`config.mk`:
```
export PLATFORM = ihp-sg13g2
export DESIGN_NAME = ctrl_multiciclo
export DESIGN_NICKNAME = d
export VERILOG_FILES = /design/src/rtl/ctrl_multiciclo.sv
export SDC_FILE = /design/constraint.sdc
export NUM_CORES = 1
export LEC_CHECK = 0
export BUFFER_PORTS_ARGS = -buffer_cell sg13g2_buf_2
export CORE_AREA = 22 22 85 88
export CTS_CLUSTER_SIZE = 4
export DETAILED_ROUTE_END_ITERATION = 16
export DIE_AREA = 0 0 107 110
export PLACE_DENSITY = 0.67
export SYNTH_ARGS = -nofsm -noshare
export SYNTH_HDL_FRONTEND = slang
export SYNTH_SLANG_ARGS = --single-unit
```
`constraint.sdc`:
```
create_clock -name clock -period 1.1 [get_ports clock]
set_input_delay 0.22 -clock clock [delete_from_list [all_inputs] [get_ports clock]]
set_output_delay 0.22 -clock clock [all_outputs]
set_load 0.02 [all_outputs]
```
`src/rtl/ctrl_multiciclo.sv`:
```
// Multi-cycle MIPS main control: sequences FETCH/DECODE/EXECUTE/MEM/WB and
// decodes datapath selects, write enables and ALUOp from the current state.
module ctrl_multiciclo (
  input  logic       clock,
  input  logic       reset,
  input  logic [5:0] opcode,
  input  logic [5:0] funct,
  input  logic       zero,
  input  logic       mem_ready,
  output logic       PCWrite,
  output logic       IorD,
  output logic       MemRead,
  output logic       MemWrite,
  output logic       IRWrite,
  output logic       RegWrite,
  output logic [1:0] RegDst,
  output logic [1:0] MemtoReg,
  output logic       ALUSrcA,
  output logic [1:0] ALUSrcB,
  output logic [1:0] ALUOp,
  output logic [1:0] PCSource,
  output logic       instr_done,
  output logic       illegal,
  output logic [3:0] state
);

  localparam logic [5:0] OP_RTYPE = 6'h00;
  localparam logic [5:0] OP_J     = 6'h02;
  localparam logic [5:0] OP_JAL   = 6'h03;
  localparam logic [5:0] OP_BEQ   = 6'h04;
  localparam logic [5:0] OP_BNE   = 6'h05;
  localparam logic [5:0] OP_ADDI  = 6'h08;
  localparam logic [5:0] OP_ANDI  = 6'h0C;
  localparam logic [5:0] OP_ORI   = 6'h0D;
  localparam logic [5:0] OP_XORI  = 6'h0E;
  localparam logic [5:0] OP_LW    = 6'h23;
  localparam logic [5:0] OP_SW    = 6'h2B;
  localparam logic [5:0] FN_JR    = 6'h08;

  localparam logic [1:0] ALU_ADD = 2'b00;
  localparam logic [1:0] ALU_SUB = 2'b01;
  localparam logic [1:0] ALU_R   = 2'b10;
  localparam logic [1:0] ALU_LOG = 2'b11;

  typedef enum logic [3:0] {
    S_FETCH    = 4'd0,
    S_DECODE   = 4'd1,
    S_MEMADR   = 4'd2,
    S_MEMRD    = 4'd3,
    S_MEMWB    = 4'd4,
    S_MEMWR    = 4'd5,
    S_EXEC_R   = 4'd6,
    S_RTYPE_WB = 4'd7,
    S_IMM_EX   = 4'd8,
    S_IMM_WB   = 4'd9,
    S_BRANCH   = 4'd10,
    S_JUMP     = 4'd11,
    S_JR       = 4'd12
  } state_t;

  state_t cur, nxt;

  // NOTE: sequential state uses non-blocking assignment so every flop samples pre-edge values.
  always_ff @(posedge clock) begin
    if (reset) cur <= S_FETCH;
    else       cur <= nxt;
  end

  assign state = cur;

  // NOTE: nxt gets a default before the case so no path leaves it unassigned (no latch).
  always_comb begin
    nxt = S_FETCH;
    case (cur)
      S_FETCH:  nxt = mem_ready ? S_DECODE : S_FETCH;
      S_DECODE: begin
        case (opcode)
          OP_LW, OP_SW:                      nxt = S_MEMADR;
          OP_RTYPE:                          nxt = (funct == FN_JR) ? S_JR : S_EXEC_R;
          OP_ADDI, OP_ANDI, OP_ORI, OP_XORI: nxt = S_IMM_EX;
          OP_BEQ, OP_BNE:                    nxt = S_BRANCH;
          OP_J, OP_JAL:                      nxt = S_JUMP;
          default:                           nxt = S_FETCH;
        endcase
      end
      S_MEMADR: nxt = (opcode == OP_LW) ? S_MEMRD : S_MEMWR;
      S_MEMRD:  nxt = mem_ready ? S_MEMWB : S_MEMRD;
      S_MEMWR:  nxt = mem_ready ? S_FETCH : S_MEMWR;
      S_EXEC_R: nxt = S_RTYPE_WB;
      S_IMM_EX: nxt = S_IMM_WB;
      default:  nxt = S_FETCH;
    endcase
  end

  always_comb begin
    PCWrite    = 1'b0;
    IorD       = 1'b0;
    MemRead    = 1'b0;
    MemWrite   = 1'b0;
    IRWrite    = 1'b0;
    RegWrite   = 1'b0;
    RegDst     = 2'b00;
    MemtoReg   = 2'b00;
    ALUSrcA    = 1'b0;
    ALUSrcB    = 2'b00;
    ALUOp      = ALU_ADD;
    PCSource   = 2'b00;
    instr_done = 1'b0;
    illegal    = 1'b0;
    case (cur)
      S_FETCH: begin
        MemRead = 1'b1;
        ALUSrcB = 2'b01;
        IRWrite = mem_ready;
        PCWrite = mem_ready;
      end
      S_DECODE: begin
        ALUSrcB = 2'b11;
        case (opcode)
          OP_LW, OP_SW, OP_RTYPE, OP_ADDI, OP_ANDI, OP_ORI, OP_XORI,
          OP_BEQ, OP_BNE, OP_J, OP_JAL: ;
          default: begin
            illegal    = 1'b1;
            instr_done = 1'b1;
          end
        endcase
      end
      S_MEMADR: begin
        ALUSrcA = 1'b1;
        ALUSrcB = 2'b10;
      end
      S_MEMRD: begin
        IorD    = 1'b1;
        MemRead = 1'b1;
      end
      S_MEMWB: begin
        RegWrite   = 1'b1;
        MemtoReg   = 2'b01;
        instr_done = 1'b1;
      end
      S_MEMWR: begin
        IorD       = 1'b1;
        MemWrite   = 1'b1;
        instr_done = mem_ready;
      end
      S_EXEC_R: begin
        ALUSrcA = 1'b1;
        ALUOp   = ALU_R;
      end
      S_RTYPE_WB: begin
        RegWrite   = 1'b1;
        RegDst     = 2'b01;
        instr_done = 1'b1;
      end
      S_IMM_EX: begin
        ALUSrcA = 1'b1;
        ALUSrcB = 2'b10;
        ALUOp   = (opcode == OP_ADDI) ? ALU_ADD : ALU_LOG;
      end
      S_IMM_WB: begin
        RegWrite   = 1'b1;
        instr_done = 1'b1;
      end
      S_BRANCH: begin
        ALUSrcA    = 1'b1;
        ALUOp      = ALU_SUB;
        PCSource   = 2'b01;
        PCWrite    = (opcode == OP_BNE) ? ~zero : zero;
        instr_done = 1'b1;
      end
      S_JUMP: begin
        PCSource   = 2'b10;
        PCWrite    = 1'b1;
        instr_done = 1'b1;
        if (opcode == OP_JAL) begin
          RegWrite = 1'b1;
          RegDst   = 2'b10;
          MemtoReg = 2'b10;
        end
      end
      S_JR: begin
        ALUSrcA    = 1'b1;
        ALUOp      = ALU_R;
        PCWrite    = 1'b1;
        instr_done = 1'b1;
      end
      default: ;
    endcase

    // While reset is high the in-flight instruction is dropped: show idle FETCH, no writes.
    if (reset) begin
      PCWrite    = 1'b0;
      IorD       = 1'b0;
      MemRead    = 1'b1;
      MemWrite   = 1'b0;
      IRWrite    = 1'b0;
      RegWrite   = 1'b0;
      RegDst     = 2'b00;
      MemtoReg   = 2'b00;
      ALUSrcA    = 1'b0;
      ALUSrcB    = 2'b01;
      ALUOp      = ALU_ADD;
      PCSource   = 2'b00;
      instr_done = 1'b0;
      illegal    = 1'b0;
    end
  end

endmodule

```
==> results of run 1 <==
[layer usage]
metal	global-route usage, %	up-vias
Metal1	-	645
Metal3	8.03	65
Metal2	15.5	599
Metal5	0	-
Metal4	0.654	0
[area by class of cell]
class                           count  area (sq um)  share of cell area [%]
Clock buffer                        3          27.2                    1.06
Inverter                            6          36.3                    1.41
Multi-Input combinational cell    101          1170                    45.3
Sequential cell                     4           203                    7.89
Tie cell                            4          29.0                    1.13
Timing Repair Buffer              109          1110                    43.2
[cell usage after synthesis, types with 2 or more instances]
library cell  number
buf_8              4
a21oi_1           11
nor3_1             9
nor2b_1            4
a22oi_1            2
a21o_1             3
nand2_1            4
xor2_1             2
nand2b_1           8
nor4_1             5
or2_1              5
inv_1              5
o21ai_1           13
nand2b_2           2
buf_1              5
dfrbpq_1           4
a221oi_1           2
nand3_1            6
nor2_1            12
nor4_2             5
[power breakdown]
group / internal [uW] / switching [uW]
Combinational: 118 / 109
Clock: 53.1 / 34.1
Sequential: 204 / 5.44
[worst max-delay path: stages]
cell and delay, ps:
buf_16 60, or2_1 130, buf_2 90, nand2b_1 110, nor3_2 140, nor4_2 80
a21o_1 140, buf_8 90
[what timing repair did]
| action | CTS | global route |
|---|---|---|
| setup endpoints to repair | 18 | 20 |
| gates resized for setup | 30 | 21 |
| hold endpoints to repair | 0 | 0 |
| cloned | 0 | 0 |
| pin swaps | 14 | 15 |
| setup buffers | 19 | 14 |
[how the worst min path moves through the flow]
stage / startpoint / endpoint / slack [ps] / depth (start not counted)
after floorplan: reset / state[3]$_SDFF_PP0_ / 350 / 2
after global placement: state[0]$_SDFF_PP0_ / state[1]$_SDFF_PP0_ / 410 / 4
after detailed placement: state[0]$_SDFF_PP0_ / state[1]$_SDFF_PP0_ / 420 / 4
after CTS: reset / state[1]$_SDFF_PP0_ / 330 / 4
after global routing: reset / state[1]$_SDFF_PP0_ / 390 / 5
final: reset / state[1]$_SDFF_PP0_ / 390 / 5
[per-stage QoR]
step	setup WS (ps)	area [sq um]	TNS, ps	hold slack [ps]	cells
6_report	-179	2580	-1270	390	227
5_1_grt	-220	2580	-2360	389	227
4_1_cts	-140	2410	-870	327	220
3_5_place_dp	-153	2010	-984	424	199
3_3_place_gp	-107	2010	-575	412	199
2_1_floorplan	-86.2	1460	-120	349	125
[placed cells by master, fill, tap and decap left out]
master,n
nor2_1,9
inv_2,2
a21o_1,3
buf_8,9
nor3_1,3
buf_16,2
nand3b_1,1
nand2b_1,8
or2_1,5
mux2_1,1
and4_1,1
o21ai_1,13
and3_1,1
nor3_2,7
xnor2_1,1
a22oi_1,2
nor4_2,8
nor2_2,3
nand4_1,1
nand3_1,6
inv_1,4
buf_1,55
nand2_1,3
dfrbpq_2,4
nand2_2,1
tiehi,4
xor2_1,2
nand2b_2,2
nor2b_1,2
a221oi_1,2
nor4_1,2
buf_4,4
buf_2,42
a21oi_2,4
a21oi_1,7
or3_1,1
nor2b_2,2
[logic make-up (layout without fill, tap and decap cells)]
logic type	count (synthesis)	after routing	share of synthesized area (%)
compound gates	31	31	21.5
flops	4	4	13.8
simple gates	66	66	47.6
mux	1	1	1.27
xor+xnor	3	3	3.06
other cells	1	4	0.510
buf+inv	16	118	12.2
==> impl_metrics.yaml, run 1 <==
setup_path:
  timing.rr.start: "state[2]$_SDFF_PP0_"
  end_kind: "primary output"
  cp.arrival_ps: 1060
  endpoint: "instr_done"
  r2r.worst_path.cells: 7
  reg2reg_slack_ps: 140
  required_ps: 880
  timing.rr.end: "state[0]$_SDFF_PP0_"
  worstSetupPathType: "input port to primary output"
  crit_start: "opcode[5]"
  cp-start-kind: "input port"
  cp_max_fo: 3
hold_path:
  hp-class: "input port to flop"
die:
  coreArea_sq_um: 4040
  die_h_um: 110
  rows: 17
  num_io_pins: 39
  die_area_sq_um: 11800
  initial_utilization_pct: 35.2
  chipWidth_um: 107
  nWellTaps: 0
routing:
  drt-metal2-wl_um: 3060
  dr.first_iter.drc_count: 106
  highest_layer: "Metal4"
  drc: 0
  ant_nets: 0
  wl_per_cell_um: 23.3
  vias: 1309
  wirelength_um: 5280
  viasPerCell: 5.77
  wl_metal3_um: 1890
  dr_wl_metal4_um: 331
  drt-pass1-iter-count: 4
synth:
  ys_ff_latch: 4
  netlist.area_leader.share_pct: 13.8
  seq_area_frac_synth_pct: 13.8
  synth_area_leaders: "dfrbpq_1 14%, o21ai_1 8.3%, nor4_2 7.6%, a21oi_1 7.0%, buf_8 6.6%"
  synth_area_per_cell_sq_um: 11.7
  yosys_warnings: 1
  ys_types: 31
  synth-main-ff-cell: "dfrbpq_1"
  syn_inst: 122
  netlist_area_sq_um: 1420
  synth_area_leader_cell: "dfrbpq_1"
run_status:
  status: "finished, violations left"
  violations: "negative setup slack"
timing:
  worstMarginPinSlew_ps: 153
  rsz0062_at_grt: "true"
  slew_viol_final: 0
  hold_viol_final: 0
  setup_ws_ps: -179
  min_period_ps: 1280
  fmax_ghz: 0.782
  finalSetupViolCount: 14
  finClkSkew_ps: 2.47
  drv_fanout: 0
  finalCritPeriodShare_pct: 116
  max_slew_margin_pct: 93.9
power:
  powerDensity_nw_per_um2: 203
  irDropWorstVdd_v: 0.000991
  total_power_uw: 523
  power_leakage_uw: 0.112
global_routing:
  grt_antenna_before_repair: 0
  grt_max_degree: 9
  grt_first_pass_wirelength_um: 7580
  grt_pass1_vias: 1206
  overflow: 0
  gr-usage-all-layers_pct: 5.82
placed_design:
  gp_congestion: 0.528
  dp_hpwl_um: 3730
  portBuffers: 38
clocking:
  cts_max_path_buffers: 2
  cts_buffers: 3
  cts_hold_buf: 0
  cts_tree: "done"
  cts_root_buf: "buf_2"
  clkTransAtPathRegs_ps: 30
  cts_max_level: 1
  clock-sinks: 4
  clk-insertion-delay-late_ps: 130
final_layout:
  largest_register_ffs: 4
  diodes: 0
  final_util_pct: 63.8
  fillers: 217
  nets: 245
  area_growth_pct: 80.9
  drive_above_1_share_pct: 39.6
flow_run:
  drv_cap: 0
Note: power is estimated with default switching activity, not from simulation.
==> inputs of run 2 (changes only) <==
==> constraint.sdc (replaced) <==
create_clock -name clock -period 1.1 [get_ports clock]
set_input_delay 0.22 -clock clock [delete_from_list [all_inputs] [get_ports clock]]
set_output_delay 0.22 -clock clock [all_outputs]
set_load 0.05 [all_outputs]
==> run 2 against run 1 <==
The flow still finishes with violations (negative setup slack); fmax down 0.64%; die area unchanged; sequential share of layout area down 1.1 points; sequential power about the same; non-clock buffer count up 2; setup slack worse by 8.2 ps.
==> impl_metrics.yaml, run 2 (synthesized netlist as in run 1, its figures left out) <==
clocking:
  cts_max_path_buffers: 2
  cts_buffers: 3
  cts_root_buf: "buf_2"
  clkTransAtPathRegs_ps: 30
  clock-sinks: 4
  cts_max_level: 1
  cts_tree: "done"
  clk-insertion-delay-late_ps: 140
setup_path:
  r2r.worst_path.cells: 11
  worstSetupPathType: "input port to primary output"
  reg2reg_slack_ps: -90
  cp.arrival_ps: 1070
  required_ps: 880
  crit_start: "opcode[2]"
  timing.rr.start: "state[1]$_SDFF_PP0_"
  timing.rr.end: "state[3]$_SDFF_PP0_"
  cp-start-kind: "input port"
  end_kind: "primary output"
  cp_max_fo: 4
final_layout:
  fin_area_sq_um: 2990
  largest_register_ffs: 4
  nets: 247
  fillers: 184
  multi_input_area_sq_um: 1200
  seqCellArea_sq_um: 203
  final_util_pct: 73.9
  final_cell_mix: "45 x buf_1, 32 x buf_2, 30 x buf_8, 13 x o21ai_1, 8 x nor3_2"
  mostFrequentLayoutCell: "buf_1"
  diodes: 0
  area_growth_pct: 110
  drive_above_1_share_pct: 48.5
timing:
  worstMarginPinSlew_ps: 240
  setup_tns_ps: -1530
  fmax_ghz: 0.777
  setup_ws_ps: -187
  finalSetupViolCount: 17
  slew_viol_final: 0
  rsz0062_at_grt: "true"
  drv_fanout: 0
  max_slew_margin_pct: 90.4
  finClkSkew_ps: 3.12
  hold_viol_final: 0
  min_period_ps: 1290
  holdWs_ps: 384
  finalCritPeriodShare_pct: 117
hold_path:
  whs_endpoint: "state[0]$_SDFF_PP0_"
  hp-class: "input port to flop"
  min_from: "reset"
  holdPathStages: 3
global_routing:
  gr-usage-all-layers_pct: 6.46
  grt_max_degree: 9
  grt_antenna_before_repair: 0
  grt_first_pass_wirelength_um: 8310
  overflow: 0
  grt_pass1_vias: 1264
routing:
  vias: 1357
  dr.first_iter.drc_count: 71
  drt-pass1-iter-count: 4
  wl_per_cell_um: 26.1
  ant_nets: 0
  wirelength_um: 5970
  drc: 0
  viasPerCell: 5.93
die:
  rows: 17
  die_h_um: 110
  coreArea_sq_um: 4040
  initial_utilization_pct: 35.2
  chipWidth_um: 107
  num_io_pins: 39
  nWellTaps: 0
  die_area_sq_um: 11800
power:
  powerDensity_nw_per_um2: 193
  irDropWorstVdd_v: 0.000947
  power_leakage_uw: 0.103
flow_run:
  drv_cap: 0
placed_design:
  portBuffers: 38
  gp_congestion: 0.509
  place_area_sq_um: 2190
  dp_hpwl_um: 3940
run_status:
  status: "finished, violations left"
  violations: "negative setup slack"
-- run 2: metal layers --
layer	wire (um)	global-route usage [%]	up-vias
Metal1	-	-	650
Metal3	2170	8.63	80
Metal2	3300	18.1	627
Metal4	494	0.204	0
Metal5	0	0	-
-- run 2: power by group --
part	switching, uW	total [uW]	internal, uW
Combinational	139	282	142
Clock	34.4	87.5	53.1
Sequential	3.88	207	204
Total	178	577	399
-- run 2: metrics by stage --
step / instances / power (uW) / setup slack [ps]
6_report: 229 / 577 / -187
5_1_grt: 229 / 607 / -253
4_1_cts: 224 / 558 / -133
3_5_place_dp: 207 / 409 / -177
3_3_place_gp: 207 / 403 / -152
2_1_floorplan: 125 / 331 / -457
-- run 2: timing repair --
item / in CTS / in global routing
hold buffers: 0 / 0
resized for setup: 72 / 25
endpoints found under the setup margin: 19 / 20
setup buffers: 16 / 9
pin swaps: 25 / 18
-- run 2: cell type report --
cell class | count | area share (%)
Timing Repair Buffer | 111 | 49.9
Multi-Input combinational cell | 101 | 40.0
Sequential cell | 4 | 6.80
Inverter | 6 | 1.34
Tie cell | 4 | 0.972
Clock buffer | 3 | 0.911
-- run 2: worst max path at each step --
stage,end,slack [ps],cells after the start
2_1_floorplan,instr_done,-460,6
3_3_place_gp,instr_done,-150,8
3_5_place_dp,RegWrite,-180,7
4_1_cts,MemtoReg[1],-130,6
5_1_grt,illegal,-250,9
6_report,illegal,-190,9
-- run 2: critical path: stages --
cell and delay [ps]:
buf_16 50, buf_1 70, buf_2 80, nor2_2 30, a22oi_1 110, a21oi_2 100, nor4_2 180, buf_2 130
buf_8 90
==> inputs of run 3 (changes only) <==
--- a/config.mk
+++ b/config.mk
@@ -10,7 +10,7 @@
 export CTS_CLUSTER_SIZE = 4
 export DETAILED_ROUTE_END_ITERATION = 16
 export DIE_AREA = 0 0 107 110
-export PLACE_DENSITY = 0.67
+export PLACE_DENSITY = 0.71
 export SYNTH_ARGS = -nofsm -noshare
 export SYNTH_HDL_FRONTEND = slang
 export SYNTH_SLANG_ARGS = --single-unit
==> constraint.sdc (replaced) <==
create_clock -name clock -period 1.5 [get_ports clock]
set_input_delay 0.3 -clock clock [delete_from_list [all_inputs] [get_ports clock]]
set_output_delay 0.3 -clock clock [all_outputs]
set_load 0.05 [all_outputs]
==> run 3 against run 2 <==
The run now ends clean; sequential cell count is the same; global-route usage decreased by 1.7 points; cell count decreased by 23%; combinational power down 54%; clock power fell by 17%; count of clock-buffer cells in the layout grew 1; sequential share of layout area up 3.7 points; clock skew is 1.3 ps higher; total power down 39%; largest cell class is now multi-input combinational cells; highest routed layer unchanged.
==> impl_metrics.yaml, run 3 (synthesized netlist as in run 1, its figures left out) <==
routing:
  vias: 1049
  drt-pass1-iter-count: 4
  drt-metal2-wl_um: 2460
  wl_metal3_um: 1490
  dr.first_iter.drc_count: 52
  wirelength_um: 4120
  viasPerCell: 5.96
  dr_wl_metal4_um: 171
  wl_per_cell_um: 23.4
  ant_nets: 0
  drc: 0
final_layout:
  largest_register_ffs: 4
  area_growth_pct: 34.3
  fin_area_sq_um: 1910
  drive_above_1_share_pct: 36.4
  final_cells: 176
  mostFrequentLayoutCell: "buf_2"
  nets: 193
  seqCellArea_sq_um: 201
  multi_input_area_sq_um: 1090
  diodes: 0
  fillers: 273
  final_cell_mix: "40 x buf_2, 17 x buf_1, 13 x o21ai_1, 11 x nor2_1, 10 x a21oi_1"
global_routing:
  grt_first_pass_wirelength_um: 6260
  grt_max_degree: 9
  grt_pass1_vias: 995
  overflow: 0
  gr-usage-all-layers_pct: 4.75
  grt_antenna_before_repair: 0
timing:
  finalSetupViolCount: 0
  finClkSkew_ps: 4.41
  min_period_ps: 1440
  drv_fanout: 0
  holdWs_ps: 397
  rsz0062_at_grt: "true"
  fmax_ghz: 0.697
  setup_ws_ps: 64.4
  max_slew_margin_pct: 93.3
  slew_viol_final: 0
  hold_viol_final: 0
  finalCritPeriodShare_pct: 95.7
  worstMarginPinSlew_ps: 168
placed_design:
  place_inst: 167
  gp_congestion: 0.495
  place_area_sq_um: 1770
  dp_hpwl_um: 3380
  place_ws_ps: 36.3
  portBuffers: 38
hold_path:
  min_from: "reset"
  hp-class: "input port to flop"
  holdPathStages: 4
  whs_endpoint: "state[1]$_SDFF_PP0_"
setup_path:
  cp.arrival_ps: 1140
  timing.rr.end: "state[0]$_SDFF_PP0_"
  required_ps: 1200
  reg2reg_slack_ps: 480
  worstSetupPathType: "input port to primary output"
  cp_max_fo: 6
  cp-start-kind: "input port"
  timing.rr.start: "state[2]$_SDFF_PP0_"
  r2r.worst_path.cells: 6
  end_kind: "primary output"
run_status:
  status: "completed"
die:
  coreArea_sq_um: 4040
  die_area_sq_um: 11800
  die_h_um: 110
  initial_utilization_pct: 35.2
  rows: 17
  num_io_pins: 39
  nWellTaps: 0
  chipWidth_um: 107
clocking:
  cts_max_level: 1
  cts_tree: "done"
  cts_buffers: 3
  cts_root_buf: "buf_2"
  clk-insertion-delay-late_ps: 140
  clock-sinks: 4
  cts_max_path_buffers: 2
  clkTransAtPathRegs_ps: 30
power:
  power_leakage_uw: 0.139
  powerDensity_nw_per_um2: 185
  irDropWorstVdd_v: 0.000878
flow_run:
  drv_cap: 0
[run 3: cell types whose count changed in the layout (fill, tap and decap cells not counted), moves of 5 or more]
cell,previous run,this run
buf_2,32,40
buf_8,30,2
nor3_2,8,2
a21oi_2,6,1
buf_1,45,17
nor3_1,2,8
a21oi_1,5,10
[run 3: worst max-delay path, stage by stage]
cell and delay (ps):
buf_2 90, nor2b_2 110, o21ai_1 90, a21oi_1 110, nor4_2 190, a21o_2 120
buf_4 120
[run 3: how the worst max path moves through the flow]
stage / startpoint / endpoint / slack [ps] / cells past startpoint
global placement: opcode[4] / PCWrite / 50 / 7
global route: state[3]$_SDFF_PP0_ / RegWrite / -20 / 7
detailed placement: opcode[4] / PCWrite / 40 / 7
CTS: state[1]$_SDFF_PP0_ / instr_done / 10 / 6
finish: opcode[3] / instr_done / 60 / 7
floorplan: state[1]$_SDFF_PP0_ / instr_done / -140 / 6
[run 3: repair_timing]
action / in CTS / in global routing
endpoints found under the hold margin: 0 / 0
setup buffers: 0 / 5
gates resized for setup: 0 / 14
setup endpoints to repair: 0 / 9
hold buffers: 0 / 0
[run 3: area by class of cell]
class                           count  share of cell area [%]
Inverter                            6                    1.80
Clock buffer                        4                    1.80
Multi-Input combinational cell    101                    56.7
Timing Repair Buffer               57                    27.6
Sequential cell                     4                    10.5
Tie cell                            4                    1.52
[run 3: report_power, final]
part / internal [uW] / switching, uW
Clock: 46.4 / 25.9
Sequential: 149 / 3.60
Combinational: 49.7 / 79.4
Total: 245 / 109
[run 3: metrics by stage]
| stage | utilization [%] | TNS [ps] | total power (uW) |
|---|---|---|---|
| 4_1_cts | 44.7 | 0 | 347 |
| 3_5_place_dp | 43.9 | 0 | 273 |
| 6_report | 47.3 | 0 | 354 |
| 3_3_place_gp | 43.9 | 0 | 271 |
| 5_1_grt | 47.3 | -34.5 | 373 |
| 2_1_floorplan | - | -236 | 239 |
[run 3: layer usage]
layer | vias up | global-route usage [%] | part of all wire (%)
Metal4 | 0 | 0.0408 | 4.2
Metal1 | 539 | - | -
Metal3 | 42 | 6.31 | 36
Metal5 | - | 0 | 0
Metal2 | 468 | 13.5 | 60
